Note: the PDK is modified. The flow below ran on IHP SG13G2 with a modified .lib file, in which the cells' delays, pin capacitances and power were randomly rescaled. The results are therefore not those of the original IHP SG13G2. The other PDK files (.lef, .gds, wire RC) are unchanged.

===== config.mk =====
export PLATFORM = ihp-sg13g2
export DESIGN_NAME = mem_stage_flat
export DESIGN_NICKNAME = d
export VERILOG_FILES = /design/src/rtl/mem_stage_if.sv /design/src/rtl/mem_stage.sv /design/src/flat_wrapper.sv
export SDC_FILE = /design/constraint.sdc
export NUM_CORES = 1
export LEC_CHECK = 0
export CAP_MARGIN = 10
export CORE_MARGIN = 18
export CORE_UTILIZATION = 54
export DETAILED_ROUTE_END_ITERATION = 6
export DONT_BUFFER_PORTS = 1
export LIB_FILES = /design/modified/sg13g2_stdcell_typ_1p20V_25C.lib
export PLACE_DENSITY = 0.84
export SETUP_SLACK_MARGIN = 0.02
export SYNTH_ARGS = -nofsm -noshare
export SYNTH_HDL_FRONTEND = slang
export SYNTH_SLANG_ARGS = --single-unit

===== constraint.sdc =====
create_clock -name clk -period 3.3 [get_ports clk]
set_clock_uncertainty 0.05 [all_clocks]
set_input_delay 0.33 -clock clk [delete_from_list [all_inputs] [get_ports clk]]
set_output_delay 0.33 -clock clk [all_outputs]
set_load 0.01 [all_outputs]

===== src/rtl/mem_stage_if.sv =====
// mem_stage_if: data-memory request/grant/response bus between mem_stage and memory
//  master (mem_stage): req, we, addr (word aligned), wdata (lane replicated), be
//  slave  (memory):    gnt (request accepted), rvalid (load data valid), rdata
interface mem_stage_if #(parameter int XLEN = 32);
  logic            req;
  logic            we;
  logic [XLEN-1:0] addr;
  logic [XLEN-1:0] wdata;
  logic [3:0]      be;
  logic            gnt;
  logic            rvalid;
  logic [XLEN-1:0] rdata;
  modport master(output req, we, addr, wdata, be, input gnt, rvalid, rdata);
  modport slave(input req, we, addr, wdata, be, output gnt, rvalid, rdata);
endinterface


===== src/rtl/mem_stage.sv =====
// mem_stage: memory-access stage between execute and writeback, one dmem transaction per op
//  clk, rst_n : clock, async active-low reset
//  E_*        : op from execute (valid/ready), ALU result/address, store data, size, rd, PC
//  dmem       : data-memory bus (master side)
//  M_*        : result to writeback (valid/ready), extended load data or passed-through result,
//               rd/write enable, PC, exception flag (misaligned/illegal memory access)
module mem_stage #(
  parameter int XLEN     = 32,
  parameter int PC_WIDTH = 32
) (
  input  logic                clk,
  input  logic                rst_n,
  input  logic                E_valid_i,
  output logic                E_ready_o,
  input  logic [XLEN-1:0]     E_valE_i,
  input  logic [XLEN-1:0]     E_store_data_i,
  input  logic                E_load_i,
  input  logic                E_store_i,
  input  logic [2:0]          E_funct3_i,
  input  logic [4:0]          E_rd_i,
  input  logic                E_rd_wen_i,
  input  logic [PC_WIDTH-1:0] E_PC_i,
  mem_stage_if.master         dmem,
  output logic                M_valid_o,
  input  logic                M_ready_i,
  output logic [XLEN-1:0]     M_valM_o,
  output logic [4:0]          M_rd_o,
  output logic                M_rd_wen_o,
  output logic [PC_WIDTH-1:0] M_PC_o,
  output logic                M_exc_o
);
  typedef enum logic [1:0] {IDLE, REQ, WAIT, DONE} state_t;
  state_t state, state_nx;
  logic [XLEN-1:0] addr_q, data_q, val_q, ld_val;
  logic [PC_WIDTH-1:0] pc_q;
  logic [4:0] rd_q;
  logic [2:0] f3_q;
  logic [1:0] off;
  logic [7:0] lbyte;
  logic [15:0] lhalf;
  logic [3:0] be_st;
  logic store_q, wen_q, exc_q, accept, is_mem, bad_f3, mis, exc_in, req, we;
  assign E_ready_o = state == IDLE || (state == DONE && M_ready_i);
  assign accept    = E_valid_i & E_ready_o;
  assign is_mem    = E_load_i | E_store_i;
  // loads allow b/h/w/bu/hu; stores allow only b/h/w
  assign bad_f3 = E_store_i ? (E_funct3_i[2] || E_funct3_i[1:0] == 2'b11)
                            : (E_funct3_i[1:0] == 2'b11 || E_funct3_i == 3'b110);
  assign mis = (E_funct3_i[1:0] == 2'b01 && E_valE_i[0]) ||
               (E_funct3_i[1:0] == 2'b10 && E_valE_i[1:0] != 2'b00);
  assign exc_in = is_mem & ((E_load_i & E_store_i) | bad_f3 | mis);
  always_ff @(posedge clk or negedge rst_n)
    if (!rst_n) state <= IDLE;
    else        state <= state_nx;
  always_comb begin
    state_nx = state;
    if (accept) state_nx = (is_mem && !exc_in) ? REQ : DONE;
    else if (state == REQ && dmem.gnt) state_nx = store_q ? DONE : WAIT;
    else if (state == WAIT && dmem.rvalid) state_nx = DONE;
    else if (state == DONE && M_ready_i) state_nx = IDLE;
  end
  always_ff @(posedge clk or negedge rst_n)
    if (!rst_n) begin
      addr_q  <= '0;
      data_q  <= '0;
      val_q   <= '0;
      pc_q    <= '0;
      rd_q    <= '0;
      f3_q    <= '0;
      store_q <= 1'b0;
      wen_q   <= 1'b0;
      exc_q   <= 1'b0;
    end else if (accept) begin
      addr_q  <= E_valE_i;
      data_q  <= E_store_data_i;
      val_q   <= E_valE_i;
      pc_q    <= E_PC_i;
      rd_q    <= E_rd_i;
      f3_q    <= E_funct3_i;
      store_q <= E_store_i;
      wen_q   <= E_rd_wen_i & ~E_store_i & ~exc_in;
      exc_q   <= exc_in;
    end else if (state == WAIT && dmem.rvalid) begin
      val_q <= ld_val;
    end
  assign off   = addr_q[1:0];
  assign lbyte = dmem.rdata[{off, 3'b000} +: 8];
  assign lhalf = off[1] ? dmem.rdata[31:16] : dmem.rdata[15:0];
  // funct3[2] selects zero extension for lbu/lhu
  assign ld_val = f3_q[1] ? dmem.rdata
                : f3_q[0] ? {{(XLEN-16){~f3_q[2] & lhalf[15]}}, lhalf}
                          : {{(XLEN-8){~f3_q[2] & lbyte[7]}}, lbyte};
  assign be_st = f3_q[1] ? 4'b1111 : f3_q[0] ? 4'b0011 << off : 4'b0001 << off;
  assign req          = state == REQ;
  assign we           = req & store_q;
  assign dmem.req     = req;
  assign dmem.we      = we;
  assign dmem.addr    = req ? {addr_q[XLEN-1:2], 2'b00} : '0;
  assign dmem.be      = we ? be_st : 4'b0000;
  assign dmem.wdata   = !we ? '0
                      : f3_q[1] ? data_q
                      : f3_q[0] ? {2{data_q[15:0]}}
                                : {4{data_q[7:0]}};
  assign M_valid_o  = state == DONE;
  assign M_valM_o   = val_q;
  assign M_rd_o     = rd_q;
  assign M_rd_wen_o = wen_q;
  assign M_PC_o     = pc_q;
  assign M_exc_o    = exc_q;
endmodule


===== src/flat_wrapper.sv =====
// flat-port wrapper written by rule: the top's interface ports become plain ports
module mem_stage_flat 
#(
  parameter int XLEN     = 32,
  parameter int PC_WIDTH = 32
)
  (clk, rst_n, E_valid_i, E_ready_o, E_valE_i, E_store_data_i, E_load_i, E_store_i, E_funct3_i, E_rd_i, E_rd_wen_i, E_PC_i, M_valid_o, M_ready_i, M_valM_o, M_rd_o, M_rd_wen_o, M_PC_o, M_exc_o, dmem_req, dmem_we, dmem_addr, dmem_wdata, dmem_be, dmem_gnt, dmem_rvalid, dmem_rdata);
  mem_stage_if #(.XLEN(XLEN)) dmem_i ();
  input  logic clk;
  input  logic rst_n;
  input  logic E_valid_i;
  output logic E_ready_o;
  input  logic [XLEN-1:0] E_valE_i;
  input  logic [XLEN-1:0] E_store_data_i;
  input  logic E_load_i;
  input  logic E_store_i;
  input  logic [2:0] E_funct3_i;
  input  logic [4:0] E_rd_i;
  input  logic E_rd_wen_i;
  input  logic [PC_WIDTH-1:0] E_PC_i;
  output logic M_valid_o;
  input  logic M_ready_i;
  output logic [XLEN-1:0] M_valM_o;
  output logic [4:0] M_rd_o;
  output logic M_rd_wen_o;
  output logic [PC_WIDTH-1:0] M_PC_o;
  output logic M_exc_o;
  output wire logic [$bits(dmem_i.req)-1:0] dmem_req;
  output wire logic [$bits(dmem_i.we)-1:0] dmem_we;
  output wire logic [$bits(dmem_i.addr)-1:0] dmem_addr;
  output wire logic [$bits(dmem_i.wdata)-1:0] dmem_wdata;
  output wire logic [$bits(dmem_i.be)-1:0] dmem_be;
  input wire logic [$bits(dmem_i.gnt)-1:0] dmem_gnt;
  input wire logic [$bits(dmem_i.rvalid)-1:0] dmem_rvalid;
  input wire logic [$bits(dmem_i.rdata)-1:0] dmem_rdata;
  assign dmem_req = dmem_i.req;
  assign dmem_we = dmem_i.we;
  assign dmem_addr = dmem_i.addr;
  assign dmem_wdata = dmem_i.wdata;
  assign dmem_be = dmem_i.be;
  assign dmem_i.gnt = dmem_gnt;
  assign dmem_i.rvalid = dmem_rvalid;
  assign dmem_i.rdata = dmem_rdata;
  mem_stage #(.XLEN(XLEN), .PC_WIDTH(PC_WIDTH)) u_core (.clk(clk), .rst_n(rst_n), .E_valid_i(E_valid_i), .E_ready_o(E_ready_o), .E_valE_i(E_valE_i), .E_store_data_i(E_store_data_i), .E_load_i(E_load_i), .E_store_i(E_store_i), .E_funct3_i(E_funct3_i), .E_rd_i(E_rd_i), .E_rd_wen_i(E_rd_wen_i), .E_PC_i(E_PC_i), .dmem(dmem_i), .M_valid_o(M_valid_o), .M_ready_i(M_ready_i), .M_valM_o(M_valM_o), .M_rd_o(M_rd_o), .M_rd_wen_o(M_rd_wen_o), .M_PC_o(M_PC_o), .M_exc_o(M_exc_o));
endmodule

===== ihp-sg13g2_excerpts/config.mk =====
# From ihp-sg13g2/config.mk (excerpt)
# A value set with ?= is a default, which the design's own settings replace.
export DONT_USE_CELLS += \
sg13g2_lgcp_1 \
sg13g2_sighold \
sg13g2_slgcp_1 \
sg13g2_dfrbp_2
export IO_PLACER_V ?= Metal2
export IO_PLACER_H ?= Metal3
export CORE_MARGIN ?= 17.5
export PLACE_DENSITY ?= 0.65
export MIN_ROUTING_LAYER    ?= Metal2
export MAX_ROUTING_LAYER    ?= Metal5

===== ihp-sg13g2_excerpts/tech.lef =====
# From ihp-sg13g2/lef/sg13g2_tech.lef (excerpt)
LAYER Metal2
  TYPE ROUTING ;
  DIRECTION VERTICAL ;
  PITCH 0.48 ;
  WIDTH 0.20 ;
END Metal2
LAYER Metal3
  TYPE ROUTING ;
  DIRECTION HORIZONTAL ;
  PITCH 0.42 ;
  WIDTH 0.20 ;
END Metal3
LAYER Metal4
  TYPE ROUTING ;
  DIRECTION VERTICAL ;
  PITCH 0.48 ;
  WIDTH 0.20 ;
END Metal4
LAYER Metal5
  TYPE ROUTING ;
  DIRECTION HORIZONTAL ;
  PITCH 0.42 ;
  WIDTH 0.20 ;
END Metal5
# From ihp-sg13g2/lef/sg13g2_stdcell.lef (excerpt)
SITE CoreSite
  CLASS CORE ;
  SIZE 0.48 BY 3.78 ;
END CoreSite

===== ihp-sg13g2_excerpts/setRC.tcl =====
# From ihp-sg13g2/setRC.tcl (excerpt)
# kohm/um and pF/um, for estimates until the routed wires are extracted.
set_layer_rc -layer Metal2 -resistance 2.53519E-03 -capacitance 1.69121E-04
set_layer_rc -layer Metal3 -resistance 1.54329E-03 -capacitance 1.82832E-04
set_layer_rc -layer Metal4 -resistance 6.31424E-04 -capacitance 1.66454E-04
set_layer_rc -layer Metal5 -resistance 6.84051E-04 -capacitance 8.57431E-05
set_wire_rc -signal -resistance 2.07259E-03 -capacitance 1.73072E-04
set_wire_rc -clock -resistance 2.48603E-03 -capacitance 1.44812E-04

===== ihp-sg13g2_excerpts/modified/cells.lib =====
/* Modified .lib (not the original IHP SG13G2 values) */
/* An excerpt, not the whole library; the values are the modified ones that the flow read. It holds,
   for a selection of cell families, the type with the most instances after synthesis of run 1. Some
   cells of the worst setup path after layout of run 1 are included. Delay tables are given for some
   arcs of that path, cut to the rows and columns near its slews and loads. The other tables are
   samples, cut to their first index points. Everything else is left out. */
/* /design/modified/sg13g2_stdcell_typ_1p20V_25C.lib (modified) */
library (sg13g2_stdcell_typ_1p20V_25C) {
  delay_model : table_lookup;
  capacitive_load_unit (1,pf);
  leakage_power_unit : "1pW";
  time_unit : "1ns";
  voltage_unit : "1V";
  input_threshold_pct_fall : 50;
  input_threshold_pct_rise : 50;
  nom_voltage : 1.2;
  output_threshold_pct_fall : 50;
  output_threshold_pct_rise : 50;
  slew_lower_threshold_pct_fall : 20;
  slew_lower_threshold_pct_rise : 20;
  slew_upper_threshold_pct_fall : 80;
  slew_upper_threshold_pct_rise : 80;
  power_lut_template (POWER_7x7ds1) {
    variable_1 : input_transition_time;
    variable_2 : total_output_net_capacitance;
  }
  lu_table_template (TIMING_DELAY_7x7ds1) {
    variable_1 : input_net_transition;
    variable_2 : total_output_net_capacitance;
  }
  power_lut_template (passive_POWER_7x1ds1) {
    variable_1 : input_transition_time;
  }
  cell (sg13g2_a21oi_1) {
    area : 9.072;
    cell_leakage_power : 61.8176;
    pin (Y) {
      direction : "output";
      function : "!((A1*A2)+B1)";
      max_capacitance : 0.3;
      timing () {
        related_pin : "A1";
        timing_sense : negative_unate;
        timing_type : combinational;
        cell_rise (TIMING_DELAY_7x7ds1) {
          index_1 ("0.0186, 0.0966");
          index_2 ("0.001, 0.0234, 0.039");
          values ( \
            "0.0487866, 0.185851, 0.279485", \
            "0.0755537, 0.219608, 0.313684" \
          );
        }
      }
    }
    pin (A1) {
      direction : "input";
      capacitance : 0.00210974;
    }
    pin (A2) {
      direction : "input";
      capacitance : 0.00213464;
    }
    pin (B1) {
      direction : "input";
      capacitance : 0.0020148;
    }
  }
  cell (sg13g2_and2_1) {
    area : 9.072;
    cell_leakage_power : 81.1899;
    pin (X) {
      direction : "output";
      function : "(A*B)";
      max_capacitance : 0.3;
      timing () {
        related_pin : "B";
        timing_sense : positive_unate;
        timing_type : combinational;
        cell_rise (TIMING_DELAY_7x7ds1) {
          index_1 ("0.0186, 0.0966, 0.174");
          index_2 ("0.001, 0.0234");
          values ( \
            "0.0751163, 0.148089", \
            "0.107889, 0.181699", \
            "0.130232, 0.205311" \
          );
        }
      }
    }
    pin (A) {
      direction : "input";
      capacitance : 0.00244086;
    }
    pin (B) {
      direction : "input";
      capacitance : 0.00243468;
    }
  }
  cell (sg13g2_buf_1) {
    area : 7.2576;
    pin (X) {
      direction : "output";
      function : "A";
      max_capacitance : 0.3;
      timing () {
        related_pin : "A";
        timing_sense : positive_unate;
        timing_type : combinational;
        cell_rise (TIMING_DELAY_7x7ds1) {
          index_1 ("0.174, 0.3294, 0.6408");
          index_2 ("0.001, 0.0234, 0.039, 0.0648");
          values ( \
            "0.114167, 0.187857, 0.235777, 0.314907", \
            "0.146199, 0.222974, 0.270805, 0.349577", \
            "0.189262, 0.273909, 0.321329, 0.400001" \
          );
        }
        cell_fall (TIMING_DELAY_7x7ds1) {
          index_1 ("0.0186, 0.0966, 0.174");
          index_2 ("0.0234, 0.039");
          values ( \
            "0.11868, 0.157051", \
            "0.15635, 0.194794", \
            "0.17981, 0.218374" \
          );
        }
      }
    }
    pin (A) {
      direction : "input";
      capacitance : 0.00201442;
    }
  }
  cell (sg13g2_buf_4) {
    area : 14.5152;
    cell_leakage_power : 232.774;
    pin (X) {
      direction : "output";
      function : "A";
      max_capacitance : 1.2;
    }
    pin (A) {
      direction : "input";
      capacitance : 0.00329491;
    }
  }
  cell (sg13g2_dfrbpq_1) {
    area : 48.9888;
    cell_leakage_power : 474.78;
    pin (Q) {
      direction : "output";
      function : "IQ";
      max_capacitance : 0.3;
      timing () {
        related_pin : "CLK";
        timing_sense : non_unate;
        timing_type : rising_edge;
        cell_fall (TIMING_DELAY_7x7ds1) {
          index_1 ("0.0186, 0.0966, 0.174");
          index_2 ("0.001, 0.0234");
          values ( \
            "0.166628, 0.225847", \
            "0.207246, 0.266601", \
            "0.234551, 0.293876" \
          );
        }
      }
    }
    pin (CLK) {
      direction : "input";
      capacitance : 0.00268659;
      internal_power () {
        rise_power (passive_POWER_7x1ds1) {
          index_1 ("0.0186, 0.0966, 0.174");
          values ( \
            "0.00883744, 0.0085284, 0.00854952" \
          );
        }
      }
    }
    pin (D) {
      direction : "input";
      capacitance : 0.00137703;
    }
    pin (RESET_B) {
      direction : "input";
      capacitance : 0.00493406;
    }
    ff (IQ,IQN) {
      clear : "RESET_B'";
      clocked_on : "CLK";
      next_state : "D";
    }
  }
  cell (sg13g2_inv_1) {
    area : 5.4432;
    cell_leakage_power : 51.6626;
    pin (Y) {
      direction : "output";
      function : "!(A)";
      max_capacitance : 0.3;
      timing () {
        related_pin : "A";
        timing_sense : negative_unate;
        timing_type : combinational;
        cell_rise (TIMING_DELAY_7x7ds1) {
          index_1 ("0.0186, 0.0966");
          index_2 ("0.001, 0.0234");
          values ( \
            "0.0133671, 0.055183", \
            "0.0258917, 0.0827964" \
          );
        }
      }
    }
    pin (A) {
      direction : "input";
      capacitance : 0.0028101;
    }
  }
  cell (sg13g2_mux2_1) {
    area : 18.144;
    cell_leakage_power : 256.193;
    pin (X) {
      direction : "output";
      function : "(!S*A0)+(S*A1)";
      max_capacitance : 0.3;
      timing () {
        related_pin : "A0";
        timing_sense : positive_unate;
        timing_type : combinational;
        cell_rise (TIMING_DELAY_7x7ds1) {
          index_1 ("0.0186, 0.0966, 0.174");
          index_2 ("0.001, 0.0234, 0.039");
          values ( \
            "0.0762072, 0.144328, 0.187146", \
            "0.110464, 0.178905, 0.221816", \
            "0.133775, 0.203078, 0.246127" \
          );
        }
      }
      internal_power () {
        related_pin : "S";
        rise_power (POWER_7x7ds1) {
          index_1 ("0.0186, 0.0966");
          index_2 ("0.001, 0.0234, 0.039");
          values ( \
            "0.0100752, 0.0104977, 0.0105282", \
            "0.00997383, 0.0103749, 0.0104397" \
          );
        }
      }
    }
    pin (A0) {
      direction : "input";
      capacitance : 0.00272494;
    }
    pin (A1) {
      direction : "input";
      capacitance : 0.00282692;
    }
    pin (S) {
      direction : "input";
      capacitance : 0.0049493;
    }
  }
  cell (sg13g2_nand2_1) {
    area : 7.2576;
    cell_leakage_power : 50.3723;
    pin (Y) {
      direction : "output";
      function : "!(A*B)";
      max_capacitance : 0.3;
      timing () {
        related_pin : "A";
        timing_sense : negative_unate;
        timing_type : combinational;
        cell_rise (TIMING_DELAY_7x7ds1) {
          index_1 ("0.0186, 0.0966, 0.174");
          index_2 ("0.001, 0.0234, 0.039");
          values ( \
            "0.025217, 0.0964149, 0.144407", \
            "0.0485132, 0.143759, 0.193463", \
            "0.060139, 0.181272, 0.236912" \
          );
        }
      }
      internal_power () {
        related_pin : "B";
        rise_power (POWER_7x7ds1) {
          index_1 ("0.0186, 0.0966, 0.174");
          index_2 ("0.001, 0.0234");
          values ( \
            "0.00145779, 0.00156805", \
            "0.00134379, 0.00146632", \
            "0.00143073, 0.00142023" \
          );
        }
      }
    }
    pin (A) {
      direction : "input";
      capacitance : 0.00300137;
    }
    pin (B) {
      direction : "input";
      capacitance : 0.00309724;
    }
  }
  cell (sg13g2_nor2_1) {
    area : 7.2576;
    cell_leakage_power : 48.9249;
    pin (Y) {
      direction : "output";
      function : "!(A+B)";
      max_capacitance : 0.3;
    }
    pin (A) {
      direction : "input";
      capacitance : 0.00310149;
    }
    pin (B) {
      direction : "input";
      capacitance : 0.00297744;
    }
  }
  cell (sg13g2_nor2b_1) {
    area : 9.072;
    pin (Y) {
      direction : "output";
      function : "!(A+!B_N)";
      max_capacitance : 0.3;
      timing () {
        related_pin : "A";
        timing_sense : negative_unate;
        timing_type : combinational;
        cell_rise (TIMING_DELAY_7x7ds1) {
          index_1 ("0.0186, 0.0966, 0.174, 0.3294");
          index_2 ("0.039, 0.0648");
          values ( \
            "0.209187, 0.329352", \
            "0.237851, 0.358472", \
            "0.266092, 0.386373", \
            "0.320788, 0.445169" \
          );
        }
      }
    }
    pin (A) {
      direction : "input";
      capacitance : 0.00298195;
    }
    pin (B_N) {
      direction : "input";
      capacitance : 0.00231125;
    }
  }
  cell (sg13g2_o21ai_1) {
    area : 9.072;
    cell_leakage_power : 125.374;
    pin (Y) {
      direction : "output";
      function : "!((A1+A2)*B1)";
      max_capacitance : 0.3;
      timing () {
        related_pin : "A1";
        timing_sense : negative_unate;
        timing_type : combinational;
        cell_rise (TIMING_DELAY_7x7ds1) {
          index_1 ("0.0186, 0.0966");
          index_2 ("0.001, 0.0234, 0.039");
          values ( \
            "0.0755309, 0.252699, 0.374012", \
            "0.107744, 0.289316, 0.410949" \
          );
        }
      }
    }
    pin (A1) {
      direction : "input";
      capacitance : 0.00300068;
    }
    pin (A2) {
      direction : "input";
      capacitance : 0.00297313;
    }
    pin (B1) {
      direction : "input";
      capacitance : 0.00285657;
    }
  }
  cell (sg13g2_or2_1) {
    area : 9.072;
    cell_leakage_power : 60.8944;
    pin (X) {
      direction : "output";
      function : "(A+B)";
      max_capacitance : 0.3;
      timing () {
        related_pin : "A";
        timing_sense : positive_unate;
        timing_type : combinational;
        cell_rise (TIMING_DELAY_7x7ds1) {
          index_1 ("0.0186, 0.0966, 0.174");
          index_2 ("0.001, 0.0234");
          values ( \
            "0.0377657, 0.0819685", \
            "0.0626654, 0.107219", \
            "0.078723, 0.123859" \
          );
        }
      }
    }
    pin (A) {
      direction : "input";
      capacitance : 0.00212313;
    }
    pin (B) {
      direction : "input";
      capacitance : 0.00197552;
    }
  }
  cell (sg13g2_tielo) {
    area : 7.2576;
    cell_leakage_power : 31.8164;
    pin (L_LO) {
      direction : "output";
      function : "0";
    }
  }
}

(results with the modified .lib)
* The excerpt's cells in the synthesized netlist of run 1
** Cells by type
- dfrbpq_1 :: number 141, total area 6907.4 um^2
- mux2_1 :: number 105, total area 1905.1 um^2
- nand2_1 :: number 69, total area 500.8 um^2
- inv_1 :: number 52, total area 283.0 um^2
- and2_1 :: number 49, total area 444.5 um^2
- a21oi_1 :: number 46, total area 417.3 um^2
- o21ai_1 :: number 43, total area 390.1 um^2
- nor2_1 :: number 34, total area 246.8 um^2
- buf_4 :: number 18, total area 261.3 um^2
- buf_1 :: number 18, total area 130.6 um^2
- nor2b_1 :: number 6, total area 54.4 um^2
- or2_1 :: number 3, total area 27.2 um^2
- tielo :: number 1, total area 7.3 um^2
- other types (14) :: number 105, total area 1263.6 um^2
- total :: number 690, total area 12839.5 um^2

* Slew, load and delay along the final worst setup path of run 1
With extracted wires. A load is pins plus wire; the timer also models wire resistance, so a delay can differ from the table's value at that load.
** Launch
- Path type :: flip-flop to output port
- Launch clock arrival :: 0.3892 ns
** Arc by arc
- dfrbpq_1 :: arc CLK -> Q, edges rise -> fall, wire delay to the input 0.0000 ns, input transition 0.0276 ns, output load 0.0099 pF, cell delay 0.1948 ns, arrival at the output 0.5840 ns
- buf_1 :: arc A -> X, edges fall -> fall, wire delay to the input 0.0001 ns, input transition 0.0421 ns, output load 0.0340 pF, cell delay 0.1560 ns, arrival at the output 0.7402 ns
- nor2b_1 :: arc A -> Y, edges fall -> rise, wire delay to the input 0.0002 ns, input transition 0.1217 ns, output load 0.0528 pF, cell delay 0.3106 ns, arrival at the output 1.0509 ns
- buf_1 :: arc A -> X, edges rise -> rise, wire delay to the input 0.0012 ns, input transition 0.3577 ns, output load 0.0423 pF, cell delay 0.2846 ns, arrival at the output 1.3367 ns
- buf_1 :: arc A -> X, edges rise -> rise, wire delay to the input 0.0012 ns, input transition 0.1963 ns, output load 0.0347 pF, cell delay 0.2276 ns, arrival at the output 1.5654 ns
- and2_1 :: arc B -> X, edges rise -> rise, wire delay to the input 0.0002 ns, input transition 0.1623 ns, output load 0.0149 pF, cell delay 0.1733 ns, arrival at the output 1.7389 ns
** At the end point
- Arrival :: 1.7391 ns
- Data required time :: 2.9200 ns
- Setup slack :: 1.1809 ns

(results with the modified .lib)
==> impl_metrics.tcl, run 1 <==
set metrics [dict create \
    final_core_util 0.668 \
    synthCells 690 \
    drt_iter0_drc 551 \
    crit_path_end_kind "output port" \
    maxSlewHeadroom 0.857 \
    leakage_nw 400 \
    path_depth 5 \
    wl_metal3_mm 15.4 \
    n_antenna_cell 0 \
    switchingPower_w 0.00212 \
    fin_ws_ps 1180 \
    slew_violations 0 \
    rows 40 \
    netlist_top_cells_count "dfrbpq_1 (141), mux2_1 (105), nand2_1 (69)" \
    clock-root-buffer "buf_8" \
    tritoncts "done" \
    clkSinkCount 141 \
    routed_via_density 7.04 \
    ff2ff_path_depth 7 \
    clock_latency_ps 390 \
    port_buffers 0 \
    p_per_area_mw_per_mm2 515 \
    grt_usage 0.116 \
    postSynthAreaPerCell_um2 18.6 \
    drt-metal2-wl_mm 16.1 \
    finalHoldViolCount 0 \
    p_comb_frac 0.264 \
    drive_gt1_frac 0.0653 \
    cts_resized 0 \
    fp.coreArea_mm2 0.0232 \
    postRouteAntennaNets 0 \
    wl_per_cell_um 39.3 \
    required_ps 2920 \
    wl_metal4_mm 1.72 \
    rsz0062_at_grt "false" \
    netlist_area_mm2 0.0128 \
    die_h_um 190 \
    path_common_cell "buf_1" \
    internal_power_w 0.00587 \
    r2r-start "u_core.f3_q[1]" \
    cts-htree-levels 5 \
    switching_share 0.265 \
    drc 0 \
    tap_cells 0 \
    clock_path_buffers 3 \
    drv_fanout 1 \
    clkSlewWorstSetupHoldPaths_ps 30 \
    synth_top_cell_area_share 0.538 \
    slowest_delay_ps 310 \
    crit_start "u_core.state[1]" \
    first_pass_iters 5 \
    dr_total_vias 5928 \
    setup_violations 0 \
    overflow 0 \
    grt_max_degree 142 \
    initial_core_util 0.553 \
    p_clk_frac 0.317 \
    ff2ff_setup_slack_ps 1300 \
    critPathCapture "dmem_addr[27]" \
    power_w 0.00798 \
    setup-tns-final_ps 0 \
    arrival_ps 1740 \
    outcome "complete, but fails checks" \
    die_x_um 190 \
    seqPwrFrac 0.419 \
    ios 288 \
    failed_checks "fanout limit" \
    routed_wl_mm 33.1 \
    path_cells "buf_1, nor2b_1, buf_1, buf_1, and2_1" \
    critPathSlowestCell "nor2b_1" \
    yosysSeqAreaShare 0.538 \
    final_area_mm2 0.0155 \
    fmax_ghz 0.472 \
    worstHoldPathType "in2async" \
    hold_buffers 50 \
    synth.distinct_cells 27 \
    area_growth_pct 20.8 \
    multi_input_area_mm2 0.00500 \
    rr_endpoint "u_core.M_valM_o[18]" \
    path_delay_family "buffers and inverters" \
    synth_seq_cells 141 \
    regArea_mm2 0.00691 \
    finalCritPeriodShare 0.642 \
    grt_pass1_vias 5668 \
    fillers 996 \
    cts_made_buffers 49 \
    die_area_mm2 0.0362 \
    hpwl_mm 24.2 \
    crit_fanout 8 \
    worstSetupPathType "reg2out" \
    postPlaceCellArea_mm2 0.0126 \
    synth.yosys.warnings 1 \
    synth_most_common_cell "dfrbpq_1" \
    yosysTopAreaCell "dfrbpq_1" \
    synth_ff_type "dfrbpq_1" \
    maxCapViolCount 0 \
    critPathBufInv 3 \
    yosys-top-cells-area "dfrbpq_1 (54%), mux2_1 (15%), nand2_1 (3.9%), and2_1 (3.5%), a21oi_1 (3.3%)" \
    ir_drop_uv 9290 \
    pre_cts_slack_ps 1440 \
    grt_pass1_wl_mm 46.4 \
    worst_pin_slew_ps 358 \
    antenna_found_initial 0 \
    postCtsSetupBuffers 0 \
    start_kind "register" \
    period_needed_ps 2120 \
    place_congestion 0.642 \
    nets 976 \
]
-- how the worst min path moves through the flow --
| stage | depth (start not counted) | endpoint |
|---|---|---|
| after global routing | 1 | u_core.M_rd_o[3] |
| after detailed placement | 2 | u_core.addr_q[11] |
| final | 0 | u_core.M_PC_o[4] |
| after CTS | 1 | u_core.M_PC_o[6] |
| after floorplan | 2 | u_core.addr_q[10] |
| after global placement | 2 | u_core.addr_q[9] |
-- layer usage --
layer	GRT usage	share of wire
Metal5	0	0.00015
Metal4	0.00469	0.052
Metal3	0.190	0.46
Metal2	0.279	0.48
-- flip-flops by register name, indices dropped and copies added (netlist names) --
signal / cells
u_core.M_valM_o: 32
u_core.store_q: 1
u_core.M_exc_o: 1
u_core.addr_q: 32
u_core.f3_q: 3
u_core.M_PC_o: 32
u_core.M_rd_o: 5
u_core.state: 2
u_core.M_rd_wen_o: 1
u_core.data_q: 32
-- placed cells by master (no fill, tap or decap) --
| cell | instances |
|---|---|
| nand3_1 | 4 |
| or3_1 | 1 |
| nor4_1 | 1 |
| buf_8 | 33 |
| and2_1 | 49 |
| mux2_1 | 105 |
| nor3_1 | 18 |
| nor2_1 | 34 |
| tielo | 2 |
| dlygate4sd3_1 | 79 |
| nand2_2 | 3 |
| buf_16 | 16 |
| a22oi_1 | 28 |
| nand2_1 | 69 |
| a21o_1 | 5 |
| nor2b_2 | 1 |
| buf_1 | 61 |
| a221oi_1 | 18 |
| or2_1 | 3 |
| nand4_1 | 2 |
| inv_1 | 65 |
| dfrbpq_1 | 141 |
| a21oi_1 | 46 |
| o21ai_1 | 43 |
| nor2b_1 | 6 |
| a21oi_2 | 2 |
| nand2b_1 | 7 |
-- cell type report --
class                   instances  share of cell area
clock buffers                  49              0.0970
repair buffers                140               0.112
flip-flops and latches        141               0.445
clock inverters                13             0.00456
tie cells                       2            0.000936
inverters                      52              0.0182
multi-input cells             445               0.322
-- through the flow --
| stage | hold WS (ps) | cells |
|---|---|---|
| 6_report | 12.8 | 842 |
| 5_1_grt | -11.2 | 842 |
| 3_3_place_gp | 246 | 701 |
| 4_1_cts | 0.292 | 813 |
| 3_5_place_dp | 251 | 701 |
| 2_1_floorplan | 234 | 691 |
-- power by group through the flow --
stage | sequential (W) | clock (W) | combinational, W
after detailed placement | 0.00334 | 0 | 0.00185
after CTS | 0.00335 | 0.00254 | 0.00202
after global placement | 0.00332 | 0 | 0.00176
final | 0.00334 | 0.00253 | 0.00211
after floorplan | 0.00312 | 0 | 0.00166
after global routing | 0.00341 | 0.00264 | 0.00229
-- cell families after synthesis --
kind of cell / Yosys count / share of synthesized area
multiplexers: 105 / 0.148
AO/OA/AOI/OAI: 142 / 0.114
other: 1 / 0.000565
flip-flops: 141 / 0.538
AND/OR/NAND/NOR: 198 / 0.127
buffers and inverters: 103 / 0.0722
No activity file was read; power rests on OpenSTA's default activity.
==> inputs of run 2 (changes only) <==
Settings changed: PLACE_DENSITY 0.84 to 0.87.
Clock period 3.3 ns to 1.9 ns, I/O delays scaled along.
(results with the modified .lib)
==> run 2 against run 1 <==
- the run still ends with fanout limit unresolved
- core utilization up 6.3 points
- total power increased by 83%
- flip-flop and latch count did not move
- non-clock buffer count is 83 higher
- sequential power is 75% higher
- die area unchanged
- largest cell class unchanged
- highest routed layer unchanged
==> impl_metrics.tcl, run 2 (same netlist as run 1, synthesis figures left out) <==
set metrics [dict create \
    wl_per_cell_um 42.2 \
    dr_total_vias 6771 \
    p_per_area_mw_per_mm2 859 \
    initial_core_util 0.553 \
    tritoncts "done" \
    arrival_ps 2010 \
    finalCritPeriodShare 0.953 \
    maxSlewHeadroom 0.862 \
    crit_path_end_kind "register" \
    overflow 0 \
    setup-tns-final_ps 0 \
    worst_pin_slew_ps 345 \
    die_x_um 190 \
    cts-htree-levels 5 \
    area_growth_pct 32.2 \
    start_kind "register" \
    worstHoldPathType "in2async" \
    leakage_nw 383 \
    grt_usage 0.140 \
    regArea_mm2 0.00691 \
    drive_gt1_frac 0.0951 \
    slew_violations 0 \
    rsz0062_at_grt "false" \
    clock_path_buffers 3 \
    required_ps 2100 \
    finalHoldViolCount 0 \
    postRouteAntennaNets 0 \
    antenna_found_initial 0 \
    outcome "complete, but fails checks" \
    first_pass_iters 5 \
    maxCapViolCount 0 \
    drt_iter0_drc 724 \
    postPlaceCellArea_mm2 0.0128 \
    mostFrequentLayoutCells "dlygate4sd3_1 (150), dfrbpq_1 (141), mux2_1 (105)" \
    period_needed_ps 1810 \
    final_area_mm2 0.0170 \
    clock_latency_ps 400 \
    cts_made_buffers 49 \
    drv_fanout 3 \
    die_h_um 190 \
    n_antenna_cell 0 \
    timing.hold.ws_ps 39.8 \
    r2r-start "u_core.state[0]" \
    ios 288 \
    multi_input_area_mm2 0.00503 \
    fmax_ghz 0.552 \
    nets 1059 \
    worstSetupPathType "reg2reg" \
    routed_via_density 7.32 \
    grt_max_degree 142 \
    routed_wl_mm 39.0 \
    grt_pass1_wl_mm 55.7 \
    crit_start "u_core.state[0]" \
    failed_checks "fanout limit" \
    hpwl_mm 24.3 \
    ir_drop_uv 10200 \
    clock-root-buffer "buf_8" \
    port_buffers 0 \
    setup_violations 0 \
    crit_fanout 8 \
    layout_commonest_cell "dlygate4sd3_1" \
    fillers 815 \
    tap_cells 0 \
    place_congestion 0.622 \
    clkSinkCount 141 \
    grt_pass1_vias 6525 \
    fp.coreArea_mm2 0.0232 \
    power_w 0.0146 \
    rows 40 \
    clkSlewWorstSetupHoldPaths_ps 30 \
    drc 0 \
    die_area_mm2 0.0362 \
]
-- run 2: changes by cell type in the layout (fill, tap and decap cells not counted), moves of 3 or more --
cell,delta
buf_2,+16
a21oi_1,-3
a21oi_2,+3
buf_4,+4
buf_8,+3
buf_1,-13
dlygate4sd3_1,+71
-- run 2: through the flow --
step	setup slack (ps)	utilization	std cells
floorplan	839	-	691
global placement	465	0.550	707
detailed placement	368	0.550	707
CTS	19.5	0.722	917
global route	10.4	0.731	925
finish	88.5	0.731	925
-- run 2: worst paths after layout --
kind / slack [ps] / to / cells after the start
worst max-delay path: 90 / u_core.M_valM_o[9] / 8
worst min-delay path: 40 / u_core.addr_q[14] / 1
worst max register to register: 90 / u_core.M_valM_o[9] / 8
worst min register to register: 280 / u_core.addr_q[31] / 1
max in group asynchronous: 650 / u_core.M_PC_o[1] / 3
min in group clk: 50 / u_core.state[1] / 4
-- run 2: repair_timing --
action	4_1_cts	5_1_grt
setup buffers	0	4
endpoints found under the setup margin	14	65
hold buffers	148	5
hold endpoints to repair	228	64
pin swaps	0	2
gates resized for setup	2	20
-- run 2: area by class of cell --
cell class,instances,share of cell area
flip-flops and latches,141,0.407
multi-input cells,445,0.296
repair buffers,223,0.186
clock buffers,49,0.0886
inverters,52,0.0167
clock inverters,13,0.00417
tie cells,2,0.000855
-- run 2: critical path: stages (launching register included) --
cell,delay (ps)
dfrbpq_1,250
nand3_1,170
nand2_2,120
nand2_2,140
buf_4,160
buf_1,130
o21ai_1,70
a22oi_1,100
dlygate4sd3_1,500
-- run 2: routing by layer --
layer,vias to the layer above,routed length (µm),track usage,part of all wire
Metal1,2943,-,-,-
Metal2,3273,18800,0.362,0.48
Metal3,521,16300,0.198,0.42
Metal4,34,3650,0.0172,0.094
Metal5,-,250,0.00281,0.0064
-- run 2: power by group --
part / internal [W] / total (W) / switching, W
Combinational: 0.00228 / 0.00426 / 0.00198
Sequential: 0.00487 / 0.00586 / 0.000994
Clock: 0.00337 / 0.00445 / 0.00109
==> inputs of run 3 (changes only) <==
Settings changed: CTS_BUF_LIST set to sg13g2_buf_4 sg13g2_buf_8.
(results with the modified .lib)
==> run 3 against run 2 <==
- clock-buffer cell count unchanged
- cell count fell by 1.2%
- via count shrank 2.7%
- the flow finishes with violations (hold timing, fanout limit)
- hold slack worse by 91 ps
- critical path depth unchanged
- combinational power shrank 4%
- non-clock buffer count decreased by 11
- fmax is 0.75% lower
- total power decreased by 7.8%
- critical endpoint is now u_core.M_valM_o[14]
- die area stayed put
- setup slack worse by 14 ps
==> impl_metrics.tcl, run 3 (same netlist as run 1, synthesis figures left out) <==
set metrics [dict create \
    failed_checks "hold timing, fanout limit" \
    port_buffers 0 \
    wl_metal3_mm 16.0 \
    area_growth_pct 27.3 \
    p_per_area_mw_per_mm2 822 \
    clock_latency_ps 330 \
    tritoncts "done" \
    die_area_mm2 0.0362 \
    finalHoldViolCount 34 \
    cts-htree-levels 5 \
    worstHoldPathType "in2async" \
    maxCapViolCount 0 \
    initial_core_util 0.553 \
    rows 40 \
    clkSlewWorstSetupHoldPaths_ps 30 \
    p_clk_frac 0.260 \
    wl_per_cell_um 41.0 \
    grt_max_degree 105 \
    setup-tns-final_ps 0 \
    fmax_ghz 0.548 \
    routed_via_density 7.21 \
    clkSinkCount 141 \
    wl_metal4_mm 3.09 \
    clock_path_buffers 3 \
    worst_pin_slew_ps 328 \
    seqPwrFrac 0.434 \
    period_needed_ps 1830 \
    maxSlewHeadroom 0.869 \
    nets 1048 \
    start_kind "register" \
    crit_fanout 8 \
    grt_use_metal4 0.0116 \
    drt_iter0_drc 662 \
    r2r-start "u_core.addr_q[1]" \
    power_w 0.0134 \
    die_x_um 190 \
    leakage_nw 389 \
    setup_violations 0 \
    routed_wl_mm 37.5 \
    fillers 893 \
    switching_share 0.284 \
    dr_total_vias 6591 \
    grt_usage 0.135 \
    top_usage_layer "Metal2" \
    drive_gt1_frac 0.0875 \
    drv_fanout 1 \
    rsz0062_at_grt "false" \
    first_pass_iters 5 \
    ir_drop_uv 8830 \
    ios 288 \
    grt_pass1_vias 6396 \
    crit_start "u_core.addr_q[1]" \
    n_antenna_cell 0 \
    antenna_found_initial 0 \
    drt-metal2-wl_mm 18.2 \
    timing.hold.ws_ps -50.9 \
    grt_pass1_wl_mm 54.0 \
    postRouteAntennaNets 0 \
    internal_power_w 0.00962 \
    layout_commonest_cell "dfrbpq_1" \
    mostFrequentLayoutCells "dfrbpq_1 (141), dlygate4sd3_1 (138), mux2_1 (105)" \
    die_h_um 190 \
    fp.coreArea_mm2 0.0232 \
    postPlaceCellArea_mm2 0.0128 \
    slew_violations 0 \
    crit_path_end_kind "register" \
    arrival_ps 1980 \
    p_comb_frac 0.306 \
    place_congestion 0.622 \
    required_ps 2050 \
    finalCritPeriodShare 0.961 \
    cts_made_buffers 49 \
    tap_cells 0 \
    switchingPower_w 0.00382 \
    drc 0 \
    final_area_mm2 0.0163 \
    grt.metal3_usage 0.199 \
    clock-root-buffer "buf_8" \
    grt_util_metal2 0.345 \
    outcome "complete, but fails checks" \
    overflow 0 \
    worstSetupPathType "reg2reg" \
    hpwl_mm 24.3 \
]
run 3: changes by cell type in the layout (fill, tap and decap cells not counted), sizes merged:
cell,delta
dlygate4sd3,-12
buf,+1
run 3: critical path, cell delays in order (launching register included):
cell	delay [ps]
dfrbpq_1	260
buf_1	210
buf_2	190
nor2b_2	150
a22oi_1	110
inv_1	40
a22oi_1	100
a22oi_1	130
dlygate4sd3_1	450
run 3: power by group through the flow:
| stage | sequential (W) | combinational (W) | clock (W) |
|---|---|---|---|
| 4_1_cts | 0.00580 | 0.00382 | 0.00347 |
| 5_1_grt | 0.00596 | 0.00438 | 0.00366 |
| 6_report | 0.00584 | 0.00411 | 0.00350 |
| 3_3_place_gp | 0.00575 | 0.00315 | 0 |
| 3_5_place_dp | 0.00580 | 0.00331 | 0 |
| 2_1_floorplan | 0.00541 | 0.00288 | 0 |
run 3: what timing repair did:
| action | 4_1_cts | 5_1_grt |
|---|---|---|
| endpoints found under the setup margin | 3 | 51 |
| hold endpoints to repair | 146 | 1 |
| setup buffers | 0 | 2 |
| hold buffers | 137 | 1 |
| pin swaps | 0 | 1 |
| resized for setup | 1 | 14 |
run 3: metrics by stage:
| stage | setup slack (ps) | cells | util |
|---|---|---|---|
| finish | 74.9 | 914 | 0.704 |
| global route | 16.6 | 914 | 0.704 |
| CTS | 36.5 | 906 | 0.699 |
| detailed placement | 368 | 707 | 0.550 |
| global placement | 465 | 707 | 0.550 |
| floorplan | 839 | 691 | - |
run 3: area by class of cell:
type / count / area, µm² / area share
timing repair buffer: 212 / 2880 / 0.176
clock buffer: 49 / 1160 / 0.0707
tie: 2 / 14.5 / 0.000888
clock inverter: 13 / 70.8 / 0.00433
multi-input combinational: 445 / 5030 / 0.308
inverter: 52 / 283 / 0.0173
sequential: 141 / 6910 / 0.423
run 3: final timing paths:
kind	end	slack, ps	cells after the start
max	u_core.M_valM_o[14]	70	8
min	u_core.addr_q[28]	-50	0
max reg2reg	u_core.M_valM_o[14]	70	8
min reg2reg	u_core.addr_q[10]	260	2
max in group asynchronous	u_core.data_q[25]	620	4
min in group clk	u_core.addr_q[7]	10	2
run 3: per-layer routing:
metal	vias to the layer above	share of wire
Metal5	-	0.0067
Metal4	29	0.082
Metal3	510	0.43
Metal1	2909	-
Metal2	3143	0.49
